<file path="src/rtl/fetch_mem_stub.sv">
// rtl/fetch_mem_stub.sv - fetch-side memory responder with fixed latency and address-derived lines
//
// Grants fetch requests (optionally stalled by an LFSR), returns a line whose 32-bit words
// are the byte addresses of those words, LATENCY cycles after the grant, in order.
// Ports:
//   clk, rst_n        clock, asynchronous active-low reset
//   fetch_req_i       request valid
//   fetch_addr_i      byte address; bits below the line offset are ignored
//   fetch_gnt_o       request accepted this cycle (combinational)
//   fetch_rvalid_o    response valid, one cycle per response
//   fetch_rdata_o     response line, holds its last value while rvalid is low
//   n_gnt_o, n_resp_o wrapping grant / response counters
//   busy_o            at least one granted request not yet answered
module fetch_mem_stub #(
    parameter int          FETCH_ADDR_WIDTH = 32,
    parameter int          FETCH_DATA_WIDTH = 128,
    parameter int          LATENCY          = 2,
    parameter int          MAX_OUTSTANDING  = 2,
    parameter bit          STALL_EN         = 1'b1,
    parameter logic [15:0] LFSR_SEED        = 16'hACE1
) (
    input  logic                        clk,
    input  logic                        rst_n,
    input  logic                        fetch_req_i,
    input  logic [FETCH_ADDR_WIDTH-1:0] fetch_addr_i,
    output logic                        fetch_gnt_o,
    output logic                        fetch_rvalid_o,
    output logic [FETCH_DATA_WIDTH-1:0] fetch_rdata_o,
    output logic [31:0]                 n_gnt_o,
    output logic [31:0]                 n_resp_o,
    output logic                        busy_o
);
    localparam int OFS = $clog2(FETCH_DATA_WIDTH / 8);
    localparam int LAW = FETCH_ADDR_WIDTH - OFS;
    localparam int NW  = FETCH_DATA_WIDTH / 32;
    localparam int OW  = $clog2(MAX_OUTSTANDING + 1);

    logic [15:0]                 lfsr;
    logic                        stall;
    logic                        room;
    logic [OW-1:0]               outst;
    logic [LAW-1:0]              gnt_line;
    logic                        last_v;
    logic [LAW-1:0]              last_a;
    logic [FETCH_ADDR_WIDTH-1:0] last_base;
    logic [FETCH_DATA_WIDTH-1:0] line_data;
    logic                        unused_addr_bits;

    assign unused_addr_bits = ^fetch_addr_i[OFS-1:0];
    assign gnt_line         = fetch_addr_i[FETCH_ADDR_WIDTH-1:OFS];

    assign stall = STALL_EN & lfsr[0] & lfsr[1];
    // A response leaving this cycle frees its slot for a grant in the same cycle.
    assign room  = (outst < OW'(MAX_OUTSTANDING)) | fetch_rvalid_o;
    // Reset is asynchronous, so the grant is masked directly rather than relying on state.
    assign fetch_gnt_o = rst_n & fetch_req_i & ~stall & room;
    assign busy_o      = (outst != '0);

    // Fibonacci LFSR, taps 16,14,13,11 (right-shifting form).
    always_ff @(posedge clk or negedge rst_n) begin
        if (!rst_n) begin
            lfsr <= LFSR_SEED;
        end else begin
            lfsr <= {lfsr[0] ^ lfsr[2] ^ lfsr[3] ^ lfsr[5], lfsr[15:1]};
        end
    end

    always_ff @(posedge clk or negedge rst_n) begin
        if (!rst_n) begin
            outst    <= '0;
            n_gnt_o  <= '0;
            n_resp_o <= '0;
        end else begin
            if (fetch_gnt_o && !fetch_rvalid_o) begin
                outst <= outst + 1'b1;
            end else if (!fetch_gnt_o && fetch_rvalid_o) begin
                outst <= outst - 1'b1;
            end
            if (fetch_gnt_o) begin
                n_gnt_o <= n_gnt_o + 32'd1;
            end
            if (fetch_rvalid_o) begin
                n_resp_o <= n_resp_o + 32'd1;
            end
        end
    end

    // The output register is the last of the LATENCY stages; the ones before it only
    // carry {valid, line address}.
    generate
        if (LATENCY == 1) begin : g_direct
            assign last_v = fetch_gnt_o;
            assign last_a = gnt_line;
        end else begin : g_pipe
            logic [LATENCY-2:0] pv;
            logic [LAW-1:0]     pa [LATENCY-1];

            always_ff @(posedge clk or negedge rst_n) begin
                if (!rst_n) begin
                    pv <= '0;
                    for (int s = 0; s < LATENCY - 1; s++) begin
                        pa[s] <= '0;
                    end
                end else begin
                    pv[0] <= fetch_gnt_o;
                    pa[0] <= gnt_line;
                    for (int s = 1; s < LATENCY - 1; s++) begin
                        pv[s] <= pv[s-1];
                        pa[s] <= pa[s-1];
                    end
                end
            end

            assign last_v = pv[LATENCY-2];
            assign last_a = pa[LATENCY-2];
        end
    endgenerate

    assign last_base = {last_a, {OFS{1'b0}}};

    always_comb begin
        line_data = '0;
        for (int k = 0; k < NW; k++) begin
            line_data[32*k +: 32] = 32'(last_base) + 32'(4 * k);
        end
    end

    always_ff @(posedge clk or negedge rst_n) begin
        if (!rst_n) begin
            fetch_rvalid_o <= 1'b0;
            fetch_rdata_o  <= '0;
        end else begin
            fetch_rvalid_o <= last_v;
            if (last_v) begin
                fetch_rdata_o <= line_data;
            end
        end
    end
endmodule
</file>
<file path="config.mk">
export PLATFORM = ihp-sg13g2
export DESIGN_NAME = fetch_mem_stub
export DESIGN_NICKNAME = d
export VERILOG_FILES = /design/src/rtl/fetch_mem_stub.sv
export SDC_FILE = /design/constraint.sdc
export NUM_CORES = 1
export LEC_CHECK = 0
export BUFFER_PORTS_ARGS = -buffer_cell sg13g2_buf_2
export CELL_PAD_IN_SITES_DETAIL_PLACEMENT = 1
export CELL_PAD_IN_SITES_GLOBAL_PLACEMENT = 2
export CORE_ASPECT_RATIO = 0.9
export CORE_MARGIN = 30
export CORE_UTILIZATION = 30
export CTS_CLUSTER_DIAMETER = 60
export CTS_CLUSTER_SIZE = 7
export DETAILED_ROUTE_END_ITERATION = 16
export PLACE_DENSITY_LB_ADDON = 0.1
export SYNTH_ARGS = -nofsm -noshare
export SYNTH_HDL_FRONTEND = slang
export SYNTH_SLANG_ARGS = --single-unit
</file>
<file path="constraint.sdc">
create_clock -name clk -period 1.18 [get_ports clk]
set_input_delay 0.177 -clock clk [delete_from_list [all_inputs] [get_ports clk]]
set_output_delay 0.177 -clock clk [all_outputs]
set_load 0.02 [all_outputs]
</file>
==> summary.md, run 1 <==
| Metric | Value |
|---|---|
| Count leader, synth | `dfrbpq_1` |
| Die Y | `236 µm` |
| HPWL after DPL | `20,100 µm` |
| Rows | `46` |
| Die area | `60,200 µm²` |
| Crit path launch type | `register` |
| Pwr/cell area | `838 nW/µm²` |
| Status | `complete, but fails checks` |
| Mapped Avg Cell Area | `22.2 µm²` |
| Share of layout cells above drive strength 1 | `0.405` |
| Hold path depth | `0` |
| Worst Setup Slack, final | `-0.106 ns` |
| Crit-path slowest cell | `or4_1` |
| Fin Setup TNS | `-0.719 ns` |
| Grt Metal3 use | `0.0841` |
| Slew headroom | `0.909` |
| CTS tree | `built` |
| H-tree level count | `5` |
| Failing checks | `max-fanout violations, negative setup slack` |
| GR Util All Layers | `0.0545` |
| Initial antenna violation count | `0` |
| Largest net degree at the start of global routing | `17` |
| Max Cap Viol | `0` |
| Clock skew | `0.00620 ns` |
| Gr ovfl total | `0` |
| Yosys warning count | `1` |
| Hold slack final | `0.191 ns` |
| DR vias/cell | `4.97` |
| Area grow syn2layout | `43.0%` |
| Num ports | `230` |
| Max Freq | `0.777 GHz` |
| Maximum vdd drop | `9.95 mV` |
| CTS root buffer | `buf_8` |
| Final #Nets | `827` |
| 1st-iter DRT viols | `69` |
| Pins over their fanout limit | `1` |
| # diodes | `0` |
| Reg2reg path depth | `6` |
| Critical Path AT | `1.52 ns` |
| Tcrit/Tclk final | `1.09` |
| Leak | `1.25 µW` |
| Largest area contributor in the netlist | `dfrbpq_1` |
| Cells after Synth | `463` |
| Pre-antenna DRT Iters | `4` |
| CTS sink count | `141` |
| Initial cell density of the core | `0.304` |
| Unique masters post-synth | `28` |
| # port buffers | `213` |
| WL per Instance | `31.1 µm` |
| Critical-path cell list | `nand3_1, or4_1, nor3_2, buf_1, nand4_1, xnor2_1` |
| CP Capture Type | `register` |
| Number of well taps | `0` |
| # setup viols final | `17` |
| # DRC | `0` |
| Mapped cell area | `10,300 µm²` |
| Vias | `3,991` |
| Metal2 global-route usage | `0.140` |
| Final hold vios | `0` |
| Routability cong. | `0.568` |
| Final Critical Period | `1.29 ns` |
| Antenna Violating Nets Remaining | `0` |
| CP peak stage delay | `0.29 ns` |
| Worst Path Buf+Inv | `1` |
| Maximum clock insertion buffer count | `3` |
| Most instantiated cells after synthesis | `141 x dfrbpq_1, 102 x buf_1, 53 x xnor2_1` |
| Synth Flop Type | `dfrbpq_1` |
| Number of cells on the critical path | `6` |
| Num CTS Buffers | `49` |
| Filler cells | `2,232` |
| Wire length on Metal2 | `14,500 µm` |
| Vias in the first global route | `4,499` |
| Critical path class | `register to register` |
| Routed wl Metal3 | `10,400 µm` |
| Metal4 Wirelength | `39 µm` |
| First-pass GRT wire length | `36,200 µm` |
| Worst Path Required | `1.42 ns` |
| GRT busiest layer | `Metal2` |
| Clock latency on the worst-skew pair | `0.36 ns` |
| Yosys top cell area share | `0.671` |
| Worst slew pin tran | `0.229 ns` |
| Register area share after synthesis | `0.671` |
| RSZ-0062 raised after global routing | `yes` |
| Metal4 Use GR | `0` |
| Worst-path maximum fanout | `4` |
| Final wirelength | `25,000 µm` |
| Hold WC Path Type | `register to register` |
| Delay-heaviest family, CP | `simple AND/OR/NAND/NOR gates` |
| Die Wd | `255 µm` |
| Max Slew Vio Count | `0` |
| #FFs+latches synth | `141` |
| Main area contributors after synthesis | `dfrbpq_1 67%, xnor2_1 7.5%, buf_1 7.2%, mux2_1 4.9%, xor2_1 2.3%` |
| Clock slew seen by the registers of the worst setup and hold paths | `0.02 ns` |
| Core Area | `33,900 µm²` |
## cell families (layout without fill, tap and decap cells)
family	count (synthesis)	count (layout)	synth area share
muxes	28	28	0.0493
DFF	141	141	0.671
other	1	12	0.000705
AOI/OAI and AO/OA	2	2	0.00176
buffers and inverters	119	448	0.0828
and+or+nand+nor	103	103	0.0971
xor gates and xnor gates	69	69	0.0973
## power breakdown
part,internal [µW],total (µW),switching [µW]
registers,6430,6430,6.37
logic,86.4,184,97.5
clock network,4040,5720,1670
total,10600,12300,1780
## worst paths after layout
path | slack, ns | from | endpoint
setup / recovery | -0.11 | n_gnt_o[8] | n_gnt_o[26]
hold / removal | 0.19 | lfsr[4] | lfsr[3]
setup reg to reg | -0.11 | n_gnt_o[8] | n_gnt_o[26]
hold reg to reg | 0.19 | lfsr[4] | lfsr[3]
max in group asynchronous | 0.28 | rst_n | n_gnt_o[26]
min in group asynchronous | 0.28 | rst_n | fetch_rdata_o[112]
## worst register-to-register path, stage delays in order, from the launching register on
cell	delay [ns]
dfrbpq_2	0.18
nand3_1	0.13
or4_1	0.29
nor3_2	0.20
buf_1	0.12
nand4_1	0.13
xnor2_1	0.12
## cells in the final DEF, fill, tap and decap left out, drive strengths merged, types with 2 or more instances in the layout
| cell type | instances |
|---|---|
| nor4 | 4 |
| nand3 | 25 |
| nor2 | 12 |
| or2 | 3 |
| nand2b | 2 |
| dfrbpq | 141 |
| xnor2 | 53 |
| o21ai | 2 |
| and4 | 6 |
| nand4 | 16 |
| xor2 | 16 |
| and2 | 4 |
| inv | 29 |
| nand2 | 21 |
| nor3 | 5 |
| buf | 391 |
| tielo | 12 |
| dlygate4sd3 | 28 |
| and3 | 2 |
| or3 | 2 |
| mux2 | 28 |
## registers in the layout (all words and copies together) (netlist names)
register and count:
fetch_rdata_o 29, fetch_rvalid_o 1, g_pipe.pa 28, g_pipe.pv 1, lfsr 16, n_gnt_o 32, n_resp_o 32, outst 2
## timing repair
| action | CTS | global route |
|---|---|---|
| setup buffers | 5 | 15 |
| hold buffers | 28 | 0 |
| resized for setup | 9 | 27 |
| endpoints found under the hold margin | 28 | 0 |
| setup endpoints to repair | 29 | 45 |
| pin swaps | 7 | 22 |
## final cells by class
cell class | instances | area (µm²) | share of cell area
Sequential cell | 141 | 6940 | 0.471
Clock inverter | 13 | 70.8 | 0.00481
Inverter | 16 | 88.9 | 0.00604
Tie cell | 12 | 87.1 | 0.00591
Clock buffer | 49 | 1500 | 0.102
Timing Repair Buffer | 370 | 3400 | 0.231
Multi-Input combinational cell | 202 | 2640 | 0.179
## routing by layer
layer | vias to the layer above | part of all wire
Metal1 | 2218 | -
Metal2 | 1764 | 0.58
Metal3 | 9 | 0.42
Metal4 | 0 | 0.0016
Metal5 | - | 0
## through the flow
stage | setup slack [ns] | power (µW) | instances | instance area, µm² | utilization
2_1_floorplan | -0.0824 | 6510 | 474 | 10400 | -
3_3_place_gp | -0.107 | 6600 | 695 | 12400 | 0.366
3_5_place_dp | -0.121 | 6610 | 695 | 12400 | 0.366
4_1_cts | -0.0829 | 12400 | 789 | 14500 | 0.428
5_1_grt | -0.169 | 12700 | 803 | 14700 | 0.435
6_report | -0.106 | 12300 | 803 | 14700 | 0.435
(Power assumes the default switching activity.)
==> inputs of run 2 (changes only) <==
CTS_BUF_LIST = sg13g2_buf_16   (was default)
HOLD_SLACK_MARGIN = 0.05   (was default)
SKIP_CTS_REPAIR_TIMING = 1   (was default)
==> summary.md, run 2 (synthesis gave the netlist of run 1 again) <==
| Metric | Value |
|---|---|
| Max Cap Viol | `0` |
| Num CTS Buffers | `49` |
| Net Sw Frac | `0.144` |
| Clock latency on the worst-skew pair | `0.28 ns` |
| Vias | `3,972` |
| Clock slew seen by the registers of the worst setup and hold paths | `0.02 ns` |
| CP Capture Type | `register` |
| Combinational share of power | `0.013` |
| Pins over their fanout limit | `1` |
| Tcrit/Tclk final | `1.05` |
| Hold WC Path Type | `register to register` |
| Placed inst area | `12,400 µm²` |
| Critical path class | `register to register` |
| Core Area | `33,900 µm²` |
| P_sw | `2110 µW` |
| Max Freq | `0.806 GHz` |
| Critical Path AT | `1.40 ns` |
| Filler cells | `2,167` |
| Worst R2R Setup Slack | `-0.06 ns` |
| # DRC | `0` |
| RSZ-0062 raised after global routing | `yes` |
| Area grow syn2layout | `49.8%` |
| CP peak stage delay | `0.30 ns` |
| Largest registers | `n_gnt_o x32, n_resp_o x32, fetch_rdata_o x29` |
| Reg2reg path depth | `6` |
| Initial antenna violation count | `0` |
| Largest net degree at the start of global routing | `17` |
| H-tree level count | `5` |
| DR vias/cell | `4.96` |
| Die Y | `236 µm` |
| # port buffers | `213` |
| Maximum clock insertion buffer count | `3` |
| Reg power frac | `0.439` |
| CTS sink count | `141` |
| Most frequent cells in the layout | `227 x buf_2, 127 x dfrbpq_1, 109 x buf_1, 53 x xnor2_1, 49 x buf_16` |
| FF-to-FF End | `n_gnt_o[24]` |
| Crit-path slowest cell | `or4_1` |
| # diodes | `0` |
| Antenna Violating Nets Remaining | `0` |
| Commonest non-fill, non-tap cell in the layout | `buf_2` |
| Clock Power Share | `0.548` |
| Share of layout cells above drive strength 1 | `0.402` |
| Status | `complete, but fails checks` |
| GR Util All Layers | `0.0537` |
| CTS root buffer | `buf_16` |
| Leak | `1.23 µW` |
| Destination of the critical timing path | `n_gnt_o[24]` |
| Cell Int Power | `12,600 µW` |
| Worst slew pin tran | `0.238 ns` |
| Fin Setup TNS | `-0.349 ns` |
| WL per Instance | `31.3 µm` |
| Max Slew Vio Count | `0` |
| 1st-iter DRT viols | `66` |
| Final Critical Period | `1.24 ns` |
| R2R Path Start | `n_gnt_o[6]` |
| Util after Layout | `0.455` |
| Post-Layout Cell Count | `801` |
| CTS tree | `built` |
| Final hold vios | `0` |
| Setup WS pre-CTS | `-0.121 ns` |
| Inst Count DP | `695` |
| Worst-path maximum fanout | `5` |
| Worst Path Required | `1.34 ns` |
| Critical Path Start | `n_gnt_o[6]` |
| Final #Nets | `825` |
| Gr ovfl total | `0` |
| Routability cong. | `0.568` |
| Pwr/cell area | `951 nW/µm²` |
| Initial cell density of the core | `0.304` |
| Slew headroom | `0.905` |
| Die area | `60,200 µm²` |
| Vias in the first global route | `4,382` |
| Pre-antenna DRT Iters | `4` |
| # setup viols final | `14` |
| Most frequent CP cell | `nand3_1` |
| Number of well taps | `0` |
| Failing checks | `max-fanout violations, negative setup slack` |
| Clock skew | `0.00472 ns` |
| Crit path launch type | `register` |
| HPWL after DPL | `20,100 µm` |
| Worst Setup Slack, final | `-0.0608 ns` |
| Maximum vdd drop | `13.8 mV` |
| Critical-path cell list | `nand3_1, or4_1, nor3_2, buf_2, nand3_1, xnor2_1` |
| Final wirelength | `25,100 µm` |
| Rows | `46` |
| Die Wd | `255 µm` |
| Num ports | `230` |
| First-pass GRT wire length | `35,400 µm` |
| Design area | `15,400 µm²` |
[run 2: changes by cell type in the layout (fill, tap and decap cells not counted)]
cell,previous run,this run
nand2_1,13,15
buf_1,112,109
buf_16,16,49
buf_2,226,227
dfrbpq_2,16,14
buf_8,35,2
dfrbpq_1,125,127
nand2_2,8,6
[run 2: critical path: cells and delay by family, from the launching register on]
kind / cells / cell delay, ns
XOR/XNOR: 1 / 0.11
flip-flops: 1 / 0.18
buffers and inverters: 1 / 0.15
AND/OR/NAND/NOR: 4 / 0.68
[run 2: layer usage]
layer   track usage  share of wire  wire length [µm]  vias to the layer above
Metal5            0              0                 0                        -
Metal4            0         0.0014                36                        0
Metal3       0.0837           0.42             10500                       10
Metal2        0.137           0.58             14600                     1755
Metal1            -              -                 -                     2207
[run 2: area by class of cell]
class	count	area, µm²	area share
sequential	141	6930	0.450
timing repair buffer	368	3380	0.219
multi-input combinational	202	2630	0.171
clock buffer	49	2220	0.144
inverter	16	88.9	0.00577
tie	12	87.1	0.00565
clock inverter	13	70.8	0.00459
[run 2: power groups by stage]
stage | Sequential (µW) | Clock, µW | Combinational (µW)
4_1_cts | 6440 | 8140 | 127
2_1_floorplan | 6480 | 0 | 23.5
3_5_place_dp | 6480 | 0 | 126
5_1_grt | 6440 | 8390 | 204
6_report | 6440 | 8050 | 184
3_3_place_gp | 6480 | 0 | 123
[run 2: how the worst min path moves through the flow]
stage	to	cells past startpoint	start	slack (ns)
2_1_floorplan	lfsr[10]	0	lfsr[11]	0.18
3_3_place_gp	lfsr[6]	0	lfsr[7]	0.18
3_5_place_dp	lfsr[3]	0	lfsr[4]	0.18
4_1_cts	g_pipe.pa[12]	1	fetch_addr_i[16]	-0.06
5_1_grt	lfsr[3]	0	lfsr[4]	0.19
6_report	lfsr[3]	0	lfsr[4]	0.19
[run 2: stage by stage]
| step | hold WS (ns) | power (µW) |
|---|---|---|
| finish | 0.190 | 14700 |
| global placement | 0.185 | 6600 |
| CTS | -0.0565 | 14700 |
| global route | 0.194 | 15000 |
| floorplan | 0.184 | 6510 |
| detailed placement | 0.185 | 6610 |
==> inputs of run 3 (changes only) <==
CORE_UTILIZATION = 36   (was 30)
CTS_BUF_LIST = default   (was sg13g2_buf_16)
clock period = 1.5 ns   (was 1.18 ns; I/O delays follow)
==> summary.md, run 3 (synthesis gave the netlist of run 1 again) <==
| Metric | Value |
|---|---|
| Hold path depth | `0` |
| CTS root buffer | `buf_8` |
| Clock latency on the worst-skew pair | `0.37 ns` |
| Number of well taps | `0` |
| CP Capture Type | `register` |
| Gr ovfl total | `0` |
| H-tree level count | `5` |
| FF-to-FF End | `n_gnt_o[31]` |
| Initial cell density of the core | `0.365` |
| Vias | `3,780` |
| Register area | `6910 µm²` |
| Num CTS Buffers | `49` |
| Slew headroom | `0.904` |
| Max Cap Viol | `0` |
| Fin Setup TNS | `0 ns` |
| Wire length on Metal2 | `13,200 µm` |
| Worst slew pin tran | `0.240 ns` |
| Critical Path Start | `n_gnt_o[5]` |
| CTS tree | `built` |
| Pins over their fanout limit | `1` |
| # DRC | `0` |
| Core Area | `28,200 µm²` |
| R2R Path Start | `n_gnt_o[5]` |
| Maximum clock insertion buffer count | `3` |
| RSZ-0062 raised after global routing | `no` |
| Leak | `0.963 µW` |
| Pwr/cell area | `700 nW/µm²` |
| Routability cong. | `0.589` |
| Die Y | `220 µm` |
| Worst Path Buf+Inv | `1` |
| Worst R2R Setup Slack | `0.17 ns` |
| DR vias/cell | `5.29` |
| Status | `complete, but fails checks` |
| Largest registers | `n_gnt_o x32, n_resp_o x32, fetch_rdata_o x29` |
| Die Wd | `238 µm` |
| Min-Delay Endpoint | `lfsr[5]` |
| Final #Nets | `738` |
| Commonest non-fill, non-tap cell in the layout | `buf_2` |
| Rows | `42` |
| Clock slew seen by the registers of the worst setup and hold paths | `0.02 ns` |
| # setup viols final | `0` |
| Die area | `52,500 µm²` |
| # port buffers | `213` |
| Crit-path slowest cell | `or4_1` |
| # diodes | `0` |
| Hold_sp | `lfsr[6]` |
| CTS sink count | `141` |
| HPWL after DPL | `18,600 µm` |
| Critical-path cell list | `nand3_1, or4_1, nor4_1, buf_1, nand4_1, xnor2_1` |
| Most frequent cells in the layout | `213 x buf_2, 141 x dfrbpq_1, 53 x xnor2_1, 40 x buf_1, 33 x buf_8` |
| Hold WC Path Type | `register to register` |
| Crit path launch type | `register` |
| Final wirelength | `24,000 µm` |
| CP peak stage delay | `0.29 ns` |
| Routed wl Metal3 | `10,800 µm` |
| Share of layout cells above drive strength 1 | `0.377` |
| Metal4 Wirelength | `12 µm` |
| Critical Path AT | `1.57 ns` |
| Filler cells | `1,733` |
| WL per Instance | `33.6 µm` |
| Area grow syn2layout | `34.7%` |
| Reg2reg path depth | `6` |
| Multi-input logic area | `2530 µm²` |
| Vias in the first global route | `4,152` |
| Failing checks | `max-fanout violations` |
| Antenna Violating Nets Remaining | `0` |
| Max Freq | `0.750 GHz` |
| Inst Count DP | `624` |
| Tcrit/Tclk final | `0.888` |
| Pre-antenna DRT Iters | `4` |
| Final Critical Period | `1.33 ns` |
| Worst-path maximum fanout | `4` |
| Maximum vdd drop | `13.0 mV` |
| Initial antenna violation count | `0` |
| Num ports | `230` |
| GR Util All Layers | `0.0588` |
| Clock skew | `0.0105 ns` |
| Largest net degree at the start of global routing | `17` |
| Post-Layout Cell Count | `714` |
| 1st-iter DRT viols | `106` |
| Worst Path Required | `1.74 ns` |
| Final hold vios | `0` |
| Delay-heaviest family, CP | `simple AND/OR/NAND/NOR gates` |
| First-pass GRT wire length | `33,900 µm` |
| Critical path class | `register to register` |
| Max Slew Vio Count | `0` |
run 3: worst max-delay path by stage:
stage,endpoint,depth (start not counted)
final,n_gnt_o[31],6
after global routing,n_gnt_o[20],6
after CTS,n_gnt_o[31],6
after detailed placement,n_gnt_o[10],5
after global placement,n_resp_o[6],5
after floorplan,n_resp_o[31],6
run 3: layer usage:
| metal | up-vias | GRT usage | share of wire |
|---|---|---|---|
| Metal2 | 1737 | 0.142 | 0.55 |
| Metal5 | - | 0 | 0 |
| Metal4 | 0 | 0 | 0.00050 |
| Metal3 | 5 | 0.0977 | 0.45 |
| Metal1 | 2038 | - | - |
run 3: metrics by stage:
step	util	worst slack [ns]	power [µW]	cell area (µm²)	hold slack, ns
after floorplan	-	0.135	5120	10400	0.184
after global placement	0.420	0.0852	5190	11800	0.185
after detailed placement	0.420	0.0650	5200	11800	0.185
after CTS	0.476	0.140	9740	13400	-0.0664
after global routing	0.492	0.0286	9980	13900	0.163
final	0.492	0.167	9710	13900	0.189
run 3: report_power, final:
| part | switching [µW] | internal (µW) | total, µW |
|---|---|---|---|
| Combinational | 78.3 | 68.1 | 146 |
| Clock | 1320 | 3180 | 4500 |
| Sequential | 5.54 | 5050 | 5060 |
run 3: cell type report:
type	count	area share
timing repair buffer	281	0.193
sequential	141	0.498
multi-input combinational	202	0.182
inverter	16	0.00641
clock inverter	13	0.00510
clock buffer	49	0.108
tie	12	0.00628
